==> src/rtl/car_ctrl_pkg.sv <==
// Shared definitions for the car control path: speed encodings used by
// car_speed_cntl and the pedal conditioner FSM state type.
package car_ctrl_pkg;

   // Speed encodings shared with car_speed_cntl.
   localparam logic [1:0] STOP   = 2'b00;
   localparam logic [1:0] SLOW   = 2'b01;
   localparam logic [1:0] MEDIUM = 2'b10;
   localparam logic [1:0] FAST   = 2'b11;

   // Pedal conditioner request FSM.
   //   IDLE  : no pedal being serviced
   //   BRAKE : brake held, auto-repeating brake requests
   //   ACCEL : accelerator held, auto-repeating accelerate requests
   typedef enum logic [1:0] {
      IDLE  = 2'b00,
      BRAKE = 2'b01,
      ACCEL = 2'b10
   } pedal_state_t;

endpackage : car_ctrl_pkg

==> src/rtl/pedal_debounce.sv <==
// Two-flop synchronizer followed by a stability debouncer for one raw
// pedal switch. The debounced level only changes after the synchronized
// input has disagreed with it for DEBOUNCE_CYCLES consecutive cycles.
module pedal_debounce #(
   parameter int DEBOUNCE_CYCLES = 4
) (
   input  logic clock,
   input  logic reset,
   input  logic raw,
   output logic stable
);

   localparam int CW = $clog2(DEBOUNCE_CYCLES + 1);
   localparam logic [CW-1:0] LAST = CW'(DEBOUNCE_CYCLES - 1);

   logic          sync1;
   logic          sync2;
   logic [CW-1:0] cnt;

   // Bring the asynchronous switch into the clock domain.
   always_ff @(posedge clock or posedge reset) begin
      if (reset) begin
         sync1 <= 1'b0;
         sync2 <= 1'b0;
      end else begin
         sync1 <= raw;
         sync2 <= sync1;
      end
   end

   // Count consecutive disagreeing samples; flip the level when the count
   // would reach DEBOUNCE_CYCLES, and restart on any agreeing sample.
   always_ff @(posedge clock or posedge reset) begin
      if (reset) begin
         stable <= 1'b0;
         cnt    <= '0;
      end else if (sync2 != stable) begin
         if (cnt == LAST) begin
            stable <= ~stable;
            cnt    <= '0;
         end else begin
            cnt    <= cnt + CW'(1);
         end
      end else begin
         cnt <= '0;
      end
   end

endmodule : pedal_debounce

==> src/rtl/pedal_conditioner.sv <==
// Turns bouncy asynchronous brake/accelerator switches into clean
// single-cycle step requests for car_speed_cntl, with auto-repeat while a
// pedal is held and brake always taking priority over accelerate.
//
// Request semantics: brake and accelerate are registered one-cycle pulses;
// each high cycle is exactly one step request, there is no back-pressure,
// and the two are never high in the same cycle.
module pedal_conditioner
   import car_ctrl_pkg::*;
#(
   parameter int DEBOUNCE_CYCLES = 4,
   parameter int REPEAT_CYCLES   = 16
) (
   input  logic clock,
   input  logic reset,
   input  logic keys,
   input  logic brake_raw,
   input  logic accel_raw,
   output logic brake,
   output logic accelerate,
   output logic brake_held
);

   localparam int RW = $clog2(REPEAT_CYCLES);
   localparam logic [RW-1:0] RPT_LAST = RW'(REPEAT_CYCLES - 1);

   logic          brake_db;
   logic          accel_db;

   pedal_state_t  state;
   pedal_state_t  state_nxt;
   logic [RW-1:0] rpt;
   logic [RW-1:0] rpt_nxt;
   logic          rpt_hit;
   logic          brake_nxt;
   logic          accel_nxt;

   pedal_debounce #(
      .DEBOUNCE_CYCLES (DEBOUNCE_CYCLES)
   ) u_brake_db (
      .clock  (clock),
      .reset  (reset),
      .raw    (brake_raw),
      .stable (brake_db)
   );

   pedal_debounce #(
      .DEBOUNCE_CYCLES (DEBOUNCE_CYCLES)
   ) u_accel_db (
      .clock  (clock),
      .reset  (reset),
      .raw    (accel_raw),
      .stable (accel_db)
   );

   assign rpt_hit = (rpt == RPT_LAST);

   // Next-state, repeat counter and request decode. The counter clears on
   // every state change and after each repeat pulse; ignition off parks
   // the FSM in IDLE so a pedal still held is seen as a fresh press later.
   always_comb begin
      state_nxt = state;
      rpt_nxt   = rpt;
      brake_nxt = 1'b0;
      accel_nxt = 1'b0;
      if (!keys) begin
         state_nxt = IDLE;
         rpt_nxt   = '0;
      end else begin
         case (state)
            IDLE: begin
               rpt_nxt = '0;
               if (brake_db) begin
                  state_nxt = BRAKE;
                  brake_nxt = 1'b1;
               end else if (accel_db) begin
                  state_nxt = ACCEL;
                  accel_nxt = 1'b1;
               end
            end
            BRAKE: begin
               if (!brake_db) begin
                  state_nxt = IDLE;
                  rpt_nxt   = '0;
               end else if (rpt_hit) begin
                  brake_nxt = 1'b1;
                  rpt_nxt   = '0;
               end else begin
                  rpt_nxt = rpt + RW'(1);
               end
            end
            ACCEL: begin
               if (brake_db) begin
                  // Brake overrides a held accelerator immediately.
                  state_nxt = BRAKE;
                  brake_nxt = 1'b1;
                  rpt_nxt   = '0;
               end else if (!accel_db) begin
                  state_nxt = IDLE;
                  rpt_nxt   = '0;
               end else if (rpt_hit) begin
                  accel_nxt = 1'b1;
                  rpt_nxt   = '0;
               end else begin
                  rpt_nxt = rpt + RW'(1);
               end
            end
            default: begin
               state_nxt = IDLE;
               rpt_nxt   = '0;
            end
         endcase
      end
   end

   // FSM state and repeat counter registers.
   always_ff @(posedge clock or posedge reset) begin
      if (reset) begin
         state <= IDLE;
         rpt   <= '0;
      end else begin
         state <= state_nxt;
         rpt   <= rpt_nxt;
      end
   end

   // Registered request pulses and debounced brake level for display.
   always_ff @(posedge clock or posedge reset) begin
      if (reset) begin
         brake      <= 1'b0;
         accelerate <= 1'b0;
         brake_held <= 1'b0;
      end else begin
         brake      <= brake_nxt;
         accelerate <= accel_nxt;
         brake_held <= brake_db;
      end
   end

endmodule : pedal_conditioner
==> config.mk <==
export PLATFORM = asap7
export DESIGN_NAME = pedal_conditioner
export DESIGN_NICKNAME = d
export VERILOG_FILES = /design/src/rtl/car_ctrl_pkg.sv /design/src/rtl/pedal_debounce.sv /design/src/rtl/pedal_conditioner.sv
export SDC_FILE = /design/constraint.sdc
export NUM_CORES = 1
export LEC_CHECK = 0
export BUFFER_PORTS_ARGS = -buffer_cell BUFx3_ASAP7_75t_R
export CORE_MARGIN = 1.2
export CORE_UTILIZATION = 51
export CORNER = WC
export DETAILED_ROUTE_END_ITERATION = 8
export PLACE_DENSITY = 0.74
export SKIP_CTS_REPAIR_TIMING = 1
export SYNTH_ARGS = -nofsm -noshare
export SYNTH_HDL_FRONTEND = slang
export SYNTH_SLANG_ARGS = --single-unit
==> constraint.sdc <==
# times in ps, capacitances in fF
create_clock -name clock -period 270 [get_ports clock]
set_clock_uncertainty 15 [all_clocks]
set_input_delay 81 -clock clock [delete_from_list [all_inputs] [get_ports clock]]
set_output_delay 81 -clock clock [all_outputs]
set_load 10 [all_outputs]
# Word level (Yosys, flattened, before mapping)
# Index checks and enable logic that the tools add are counted.
[word_totals]
output_inout_bits = 3
rom_bits = 0
reg_bits = 21
latch_bits = 0
wordCells = 61
memories = 0
inputBits = 5
ramBits = 0
[op_classes]
shifts = 0
n_bitwise = 2
n_mul = 0
reduce_logical = 5
addsub = 3
n_mux = 28
n_lt_le_gt_ge = 0
n_eq_ne = 10
div_mod_pow = 0
[op_table]
columns = ["op", "count"]
rows = [
  ["4-bit 2-to-1 mux", 5],
  ["2-bit 2-to-1 mux", 6],
  ["3-bit 2-to-1 mux", 4],
  ["1-bit 2-to-1 mux", 9],
  ["4-bit one-hot mux with 2 select lines", 1],
  ["3-bit by 1-bit adder with 3-bit output (second input constant)", 2],
  ["3-bit by 2-bit equality test with 1-bit output (second input constant)", 2],
  ["2-bit one-hot mux with 3 select lines", 1],
  ["4-bit by 1-bit adder with 4-bit output (second input constant)", 1],
  ["4-bit equality test (second input constant)", 1],
  ["4-bit by 2-bit != test with 1-bit output (second input constant)", 1],
  ["4-bit != test (second input constant)", 1],
  ["1-bit one-hot mux with 2 select lines", 2],
  ["2-bit AND reduction", 2],
  ["3-bit != test (second input constant)", 1],
  ["3-bit AND reduction", 1],
  ["2-bit by 1-bit equality test with 1-bit output (second input constant)", 1],
  ["2-bit equality test (second input constant)", 1],
  ["2-bit zero test", 1],
  ["1-bit != test", 2],
  ["1-bit NOT", 2],
  ["2-bit OR reduction", 1],
]

# Logic depth before layout (Yosys ltp)
# Gate-level depths: netlist of the first run.
[depth]
word_depth = 6
depth_mapped = 4
depth_no_buf = 3

# By module
# From an unflattened synthesis of the first run, not the netlist that was laid out.
[unflattened]
hier_cells = 82
hier_area_um2 = 13.414
[by_module_without_submodules]
columns = ["module", "cells_per_inst", "instances", "area_per_inst_um2"]
rows = [
  ["pedal_debounce", 21, 2, 3.630],
  ["pedal_conditioner", 40, 1, 6.153],
]

# Worst setup path after synthesis of the first run
# Ideal clock, no wire load.
[synth_timing]
kind = "register to register"
startpoint = "register rpt[0]"
endpoint = "register rpt[3]"
arrival_time_ps = 261.9
setup_ps = 35.0
path_stages_with_launch = 4
slack_ps = -41.9
cell_sequence = "DFFASRHQNx1 > OR3x1 > XOR2x2 > AND3x2"
[synth_between]
elab_chain_len = 6
elab_cells_between_ends = 8
[synth_lines]
columns = ["item", "line_no", "text"]
rows = [
  ["start: declaration", "pedal_conditioner.sv:32", "logic [RW-1:0] rpt;"],
  ["start signal: assignment", "pedal_conditioner.sv:123", "rpt <= rpt_nxt;"],
  ["4-bit by 1-bit adder with 4-bit output / 4-bit equality test (equally long branches)", "pedal_conditioner.sv:89, pedal_conditioner.sv:105, pedal_conditioner.sv:56", ""],
  ["4-bit 2-to-1 mux *", "pedal_conditioner.sv:85, pedal_conditioner.sv:101", ""],
  ["4-bit 2-to-1 mux", "pedal_conditioner.sv:98", "end else if (!accel_db) begin"],
  ["4-bit 2-to-1 mux", "pedal_conditioner.sv:93", "if (brake_db) begin"],
  ["4-bit one-hot mux with 2 select lines *", "pedal_conditioner.sv:70", "case (state)"],
  ["4-bit 2-to-1 mux *", "pedal_conditioner.sv:66", "if (!keys) begin"],
  ["via rpt_nxt[3]", "pedal_conditioner.sv:33", "logic [RW-1:0] rpt_nxt;"],
]
# Mark *: on every way through the listed nets, which the timed path passes. The rest lies on a longest branch.
# A chain may end at the register's enable or synchronous reset.

# Worst setup path in the final report of the first run
[layout_timing]
startpoint = "register brake_held"
endpoint = "output port brake_held"
[layout_lines]
columns = ["item", "line_no", "text"]
rows = [
  ["start: declaration", "pedal_conditioner.sv:21", "output logic brake_held"],
  ["start signal: assignment", "pedal_conditioner.sv:136", "brake_held <= brake_db;"],
]
# No word-level cell between the ends.

==> results of run 1 <==
[per-layer routing]
layer | GRT usage | vias to the layer above | wire [µm]
M7 | 0 | - | 0
M6 | 0 | 0 | 0
M5 | 0.0172 | 0 | 3
M4 | 0.0207 | 4 | 15
M3 | 0.0957 | 35 | 90
M2 | 0.0844 | 430 | 59
M1 | - | 281 | -
[flip-flops by register name (all words and copies together), names as in the netlist]
register,flops
accelerate,1
brake,1
brake_held,1
rpt,4
state,2
u_accel_db.cnt,3
u_accel_db.stable,1
u_accel_db.sync1,1
u_accel_db.sync2,1
u_brake_db.cnt,3
u_brake_db.stable,1
u_brake_db.sync1,1
u_brake_db.sync2,1
[cell families after synthesis]
group | synth area share
AND/OR/NAND/NOR | 0.150
XOR/XNOR | 0.0758
AO/OA/AOI/OAI | 0.0838
other | 0.00344
flip-flops | 0.627
buffers and inverters | 0.0597
[area by class of cell]
cell class,instances,area [µm²]
Clock buffer,4,0.292
Timing Repair Buffer,18,1.63
Fill cell,124,6.37
Sequential cell,21,7.96
Multi-Input combinational cell,36,3.94
Tap cell,34,0.991
Tie cell,21,0.919
Inverter,10,0.452
[worst paths after layout]
path                             startpoint                end  slack (ps)  cells after the start
setup / recovery                 brake_held         brake_held         -51                      2
hold / removal                    brake_raw   u_brake_db.sync1          14                      2
setup reg to reg                     rpt[1]              brake         -21                      4
hold reg to reg            u_accel_db.sync1   u_accel_db.sync2          53                      1
max in group asynchronous             reset  u_accel_db.stable         178                      3
min in group asynchronous             reset  u_brake_db.cnt[0]          28                      3
[metrics by stage]
stage	worst slack, ps	setup TNS, ps	instance area [µm²]
after floorplan	-37.4	-132	13.6
after global placement	-16.0	-65.8	15.5
after detailed placement	-21.6	-81.1	15.5
after CTS	-56.3	-283	15.8
after global routing	-62.9	-343	16.2
final	-50.8	-247	16.2
[placed cells by master (no fill, tap or decap)]
master	instances
AND4x2	2
AND3x2	1
OR3x1	1
NOR2x1	5
AND2x2	5
OA211x2	3
NAND2x1	2
AOI21x1	2
AND3x1	5
DFFASRHQNx1	21
XOR2x2	6
AO32x1	1
TIEHIx1	21
BUFx3	7
AO22x2	1
BUFx6f	3
OA21x2	1
INVx1	9
OAI21x1	1
BUFx2	12
INVx2	1
[power by group]
group / internal, mW / switching [mW]
logic: 0.0463 / 0.0400
registers: 0.0796 / 0.0165
clock network: 0.0118 / 0.0199
total: 0.138 / 0.0764
[critical path, stage by stage, from the launching register on]
cell	delay, ps
DFFASRHQNx1	94
INVx1	24
BUFx6f	37
==> flow_summary.json, run 1 <==
{
  "worstPathMaxFanout": 1,
  "ys_top_cells_by_count": "DFFASRHQNx1 (21), INVx1 (9), XOR2x2 (6)",
  "diodes": 0,
  "ant_nets": 0,
  "power.total_mw": 0.214,
  "cap_violations": 0,
  "drt_wl_total_um": 168,
  "final_util": 0.718,
  "io_pins": 8,
  "status": "complete, but fails checks",
  "viasPerCell": 5.21,
  "syn_area_um2": 12.7,
  "fmax_ghz": 3.12,
  "avgSynthCellArea_um2": 0.176,
  "dp.cells": 137,
  "synth_top_area_frac": 0.627,
  "ir_drop_uv": 7490,
  "yosys_warnings": 1,
  "dp_hpwl_um": 123,
  "grt_max_degree": 22,
  "drv_slew": 0,
  "fp.dieH_um": 7.39,
  "synth-seq-area-share": 0.627,
  "worstSetupPathType": "reg2out",
  "finalCritPeriodShare": 1.19,
  "final-setup-viol-count": 10,
  "clock_path_buffers": 2,
  "endpoint_kind": "output port",
  "cp_data_arrival_time_ps": 225,
  "coreArea_um2": 22.6,
  "hold_viol": 0,
  "synthToLayoutAreaGrowth_pct": 27.4,
  "layout_min_cycle_time_ps": 321,
  "layout-drive-gt1-share": 0.382,
  "holdWs_ps": 13.7,
  "h-tree-depth": 1,
  "netlist_top_cells_area": "DFFASRHQNx1 (63%), XOR2x2 (7.6%), AND2x2 (3.4%), AND3x1 (3.4%), NOR2x1 (3.4%)",
  "leakagePower_nw": 144,
  "async_flop_share": 1.00,
  "grt-ovfl-total": 0,
  "rows": 17,
  "insertion_delay_ps": 67,
  "die_area_um2": 54.6,
  "post_drt_wl_per_cell_um": 1.17,
  "drt_iter0_markers": 12,
  "start_kind": "flop",
  "grt_pass1_wl_um": 295,
  "cts_root_buffer": "BUFx2",
  "relSlewSlack": 0.712,
  "synth_most_common_cell": "DFFASRHQNx1",
  "hp-class": "in2reg",
  "violations": "setup timing",
  "post_synth_num_cell_types": 20,
  "first_pass_iters": 2,
  "p_per_area_mw_per_mm2": 13200,
  "clkTransAtPathRegs_ps": 50,
  "synth_top_area_cell": "DFFASRHQNx1",
  "grt_pass1_vias": 721,
  "setup_ws_ps": -50.8,
  "port-buffer-count": 7,
  "critPathRequiredTime_ps": 174,
  "fin_nets": 116,
  "rsz0062_at_grt": "yes",
  "cts_tree": "done",
  "cts_buffers": 3,
  "vias": 750,
  "die_x_um": 7.39,
  "tightest_slew_ps": 92.2,
  "grt_usage": 0.0447,
  "fin_cells": 144,
  "ys_seq_elements": 21,
  "drcViolationCount": 0,
  "clock-sinks": 21,
  "gp_congestion": 0.483,
  "start_util": 0.563,
  "synth_ff_type": "DFFASRHQNx1",
  "syn_inst": 72
}
Power figures use the tool's default switching activity.
==> run 2, diff against run 1 <==
--- a/config.mk
+++ b/config.mk
@@ -12,2 +12,3 @@
 export DETAILED_ROUTE_END_ITERATION = 8
+export MAX_ROUTING_LAYER = M5
 export PLACE_DENSITY = 0.74
--- a/constraint.sdc
+++ b/constraint.sdc
@@ -5,2 +5,2 @@
 set_output_delay 81 -clock clock [all_outputs]
-set_load 10 [all_outputs]
+set_load 5 [all_outputs]
==> flow_summary.json, run 2 (synthesized netlist as in run 1, its figures left out) <==
{
  "port-buffer-count": 7,
  "synthToLayoutAreaGrowth_pct": 26.1,
  "grt_max_degree": 22,
  "final_util": 0.710,
  "cts_root_buffer": "BUFx2",
  "dp.cells": 137,
  "pre_cts_ws_ps": -21.6,
  "use_m4": 0.0191,
  "multiInputGateArea_um2": 3.94,
  "p_per_area_mw_per_mm2": 12600,
  "nFillCells": 125,
  "insertion_delay_ps": 67,
  "setup_ws_ps": -41.7,
  "relSlewSlack": 0.715,
  "coreArea_um2": 22.6,
  "status": "complete, but fails checks",
  "hold_viol": 0,
  "drt_iter0_markers": 23,
  "clock-sinks": 21,
  "cap_violations": 0,
  "seqCellArea_um2": 7.96,
  "tightest_slew_ps": 91.3,
  "grtUsagem3": 0.0957,
  "grt-ovfl-total": 0,
  "vias": 727,
  "final-setup-viol-count": 10,
  "fin_cells": 144,
  "layout_min_cycle_time_ps": 312,
  "viasPerCell": 5.05,
  "cts_buffers": 3,
  "dp_hpwl_um": 123,
  "h-tree-depth": 1,
  "rsz0062_at_grt": "yes",
  "start_util": 0.563,
  "drt_wl_total_um": 164,
  "critPathRequiredTime_ps": 174,
  "fin_nets": 116,
  "io_pins": 8,
  "worstPathMaxFanout": 1,
  "post_drt_wl_per_cell_um": 1.14,
  "violations": "setup timing",
  "holdWs_ps": 13.9,
  "final_cell_mix": "DFFASRHQNx1 (21), TIEHIx1 (21), BUFx2 (12)",
  "fp.dieH_um": 7.39,
  "regMostFlops": "rpt",
  "die_area_um2": 54.6,
  "leakagePower_nw": 138,
  "worstSetupPathType": "reg2out",
  "diodes": 0,
  "grt_pass1_vias": 722,
  "cts_tree": "done",
  "ir_drop_uv": 6820,
  "drcViolationCount": 0,
  "layout-drive-gt1-share": 0.382,
  "cp_data_arrival_time_ps": 216,
  "largest_register_ffs": 4,
  "grt_usage": 0.0583,
  "drv_slew": 0,
  "endpoint_kind": "output port",
  "ant_nets": 0,
  "top_regs": "rpt (4), u_accel_db.cnt (3), u_brake_db.cnt (3)",
  "die_x_um": 7.39,
  "setup-tns-final_ps": -227,
  "rows": 17,
  "clkTransAtPathRegs_ps": 50,
  "grt_use_m2": 0.0859,
  "finalCritPeriodShare": 1.15,
  "grt_pass1_wl_um": 295,
  "fmax_ghz": 3.21,
  "grt.busiest_layer": "M3",
  "start_kind": "flop",
  "clock_path_buffers": 2,
  "first_pass_iters": 3,
  "hp-class": "in2reg",
  "gp_congestion": 0.470
}
run 2: final cells by class:
type                            count  share of cell area
Tap cell                           34              0.0619
Sequential cell                    21               0.497
Multi-Input combinational cell     36               0.246
Tie cell                           21              0.0574
Timing Repair Buffer               18              0.0911
Clock buffer                        4              0.0182
Inverter                           10              0.0282
run 2: critical path: stages (launching register included):
cell	delay (ps)
DFFASRHQNx1	94
INVx1	18
BUFx3	36
run 2: routing by layer:
layer | up-vias | share of wire | wire, µm
M7 | - | 0 | 0
M6 | 0 | 0 | 0
M5 | 0 | 0.018 | 3
M4 | 4 | 0.098 | 16
M3 | 33 | 0.53 | 87
M2 | 409 | 0.35 | 57
M1 | 281 | - | -
run 2: worst paths after layout:
kind                       cells past startpoint         startpoint  slack, ps                 to
max                                            2         brake_held        -42         brake_held
min                                            2          brake_raw         14   u_brake_db.sync1
max reg2reg                                    3  u_brake_db.stable        -21             rpt[2]
min reg2reg                                    1   u_accel_db.sync1         53   u_accel_db.sync2
max in group asynchronous                      3              reset        178              brake
min in group asynchronous                      3              reset         28  u_brake_db.cnt[0]
run 2: where the power goes:
group          internal, mW  switching, mW
clock network        0.0118         0.0197
logic                0.0427         0.0318
registers            0.0796         0.0164
run 2: per-stage QoR:
| stage | instance area, µm² | power (mW) |
|---|---|---|
| 2_1_floorplan | 13.6 | 0.154 |
| 3_3_place_gp | 15.5 | 0.167 |
| 3_5_place_dp | 15.5 | 0.169 |
| 4_1_cts | 15.8 | 0.201 |
| 5_1_grt | 16.0 | 0.211 |
| 6_report | 16.0 | 0.202 |
==> run 3, diff against run 2 <==
CORE_MARGIN = not set   (was 1.2)
CORE_UTILIZATION = 54   (was 51)
CTS_BUF_LIST = BUFx8_ASAP7_75t_R   (was not set)
PLACE_DENSITY = 0.78   (was 0.74)
==> flow_summary.json, run 3 (synthesized netlist as in run 1, its figures left out) <==
{
  "relSlewSlack": 0.717,
  "port-buffer-count": 7,
  "cts_tree": "done",
  "grt_pass1_vias": 675,
  "worstPathMaxFanout": 1,
  "crit_chain": "INVx1, BUFx3",
  "drt_iter0_markers": 20,
  "violations": "setup timing",
  "fin_nets": 118,
  "start_kind": "flop",
  "largest_register_ffs": 4,
  "grt_usage": 0.0580,
  "rows": 17,
  "cp_top_family": "flip-flops",
  "endpoint": "brake",
  "setup.worst_path.start": "brake",
  "cts_buffers": 3,
  "fmax_ghz": 3.36,
  "hp-start": "accel_raw",
  "reg2reg_to": "rpt[2]",
  "endpoint_kind": "output port",
  "layout-drive-gt1-share": 0.393,
  "start_util": 0.576,
  "cp_data_arrival_time_ps": 202,
  "drcViolationCount": 0,
  "clock-sinks": 21,
  "swShare": 0.309,
  "synthToLayoutAreaGrowth_pct": 29.6,
  "final_cell_mix": "DFFASRHQNx1 (21), TIEHIx1 (21), BUFx3 (11)",
  "coreArea_um2": 22.1,
  "status": "complete, but fails checks",
  "insertion_delay_ps": 63,
  "clkPwrFrac": 0.232,
  "fin_cells": 146,
  "reg2regPathDepth": 3,
  "leakagePower_nw": 148,
  "diodes": 0,
  "fp.dieH_um": 6.85,
  "power_switching_mw": 0.0697,
  "worstSetupPathType": "reg2out",
  "finalCritPeriodShare": 1.10,
  "drt_wl_total_um": 148,
  "regMostFlops": "rpt",
  "holdWs_ps": 26.4,
  "cts_root_buffer": "BUFx8",
  "layout_min_cycle_time_ps": 298,
  "die_x_um": 6.85,
  "viasPerCell": 4.83,
  "cap_violations": 0,
  "intPower_mw": 0.155,
  "first_pass_iters": 2,
  "share_comb_of_total_power": 0.344,
  "drv_slew": 0,
  "power.total_mw": 0.225,
  "dp.cells": 137,
  "critical_path_buf_inv_count": 2,
  "hold_viol": 0,
  "grt_pass1_wl_um": 269,
  "setup_ws_ps": -27.9,
  "h-tree-depth": 1,
  "final-setup-viol-count": 10,
  "ant_nets": 0,
  "gp_congestion": 0.491,
  "rsz0062_at_grt": "yes",
  "tightest_slew_ps": 90.5,
  "grt.busiest_layer": "M2",
  "dp_hpwl_um": 114,
  "top_regs": "rpt (4), u_accel_db.cnt (3), u_brake_db.cnt (3)",
  "ir_drop_uv": 6530,
  "crit_path_top_delay_cell": "DFFASRHQNx1",
  "r2r_slack_ps": -19,
  "grt_use_m2": 0.0946,
  "vias": 705,
  "clock_path_buffers": 2,
  "clkTransAtPathRegs_ps": 23,
  "hp-class": "in2reg",
  "r2r_start": "u_brake_db.stable",
  "io_pins": 8,
  "grtUsagem3": 0.0864,
  "setup-tns-final_ps": -174,
  "die_area_um2": 46.9,
  "use_m4": 0.0129,
  "p_per_area_mw_per_mm2": 13700,
  "critical_path_depth": 2,
  "critPathRequiredTime_ps": 174,
  "post_drt_wl_per_cell_um": 1.01,
  "nFillCells": 104,
  "grt_max_degree": 22,
  "max_stage_delay_ps": 86,
  "p_seq_frac": 0.425,
  "grt-ovfl-total": 0
}
-- run 3: per-stage QoR --
| step | instance area, µm² | worst slack [ps] | utilization |
|---|---|---|---|
| after CTS | 16.1 | -28.8 | 0.728 |
| after floorplan | 13.6 | -37.4 | - |
| after global placement | 15.5 | -15.9 | 0.702 |
| after detailed placement | 15.5 | -20.6 | 0.702 |
| final | 16.5 | -27.9 | 0.746 |
| after global routing | 16.5 | -35.2 | 0.746 |
-- run 3: how the worst min path moves through the flow --
stage	endpoint	slack, ps	cells after the start
after CTS	u_brake_db.sync1	0.1	1
after global placement	u_accel_db.sync2	53	1
after floorplan	u_accel_db.sync1	47	0
after global routing	u_accel_db.sync1	25	2
final	u_accel_db.sync1	26	2
after detailed placement	u_accel_db.sync2	55	1
-- run 3: routing by layer --
| layer | vias to the layer above | routed length, µm |
|---|---|---|
| M3 | 24 | 75 |
| M4 | 7 | 8 |
| M1 | 285 | - |
| M2 | 389 | 59 |
| M6 | 0 | 0 |
| M7 | - | 0 |
| M5 | 0 | 4 |
-- run 3: power by group through the flow --
stage / Combinational (mW) / Clock [mW] / Sequential (mW)
after floorplan: 0.0561 / 0 / 0.0975
after global placement: 0.0698 / 0 / 0.0972
after detailed placement: 0.0708 / 0 / 0.0978
after CTS: 0.0713 / 0.0530 / 0.0965
after global routing: 0.0810 / 0.0551 / 0.0969
final: 0.0774 / 0.0522 / 0.0957
-- run 3: cell type report --
class | instances | area (µm²) | area share
sequential | 21 | 7.96 | 0.484
inverter | 10 | 0.452 | 0.0275
tap | 34 | 0.991 | 0.0602
clock inverter | 1 | 0.0583 | 0.00354
tie | 21 | 0.919 | 0.0558
clock buffer | 3 | 0.525 | 0.0319
multi-input combinational | 36 | 3.94 | 0.239
timing repair buffer | 20 | 1.62 | 0.0983
-- run 3: worst reg2reg max path, stage delays in order, from the launching register on --
cell	delay, ps
DFFASRHQNx1	113
AND2x2	45
AO22x2	39
AND4x2	50
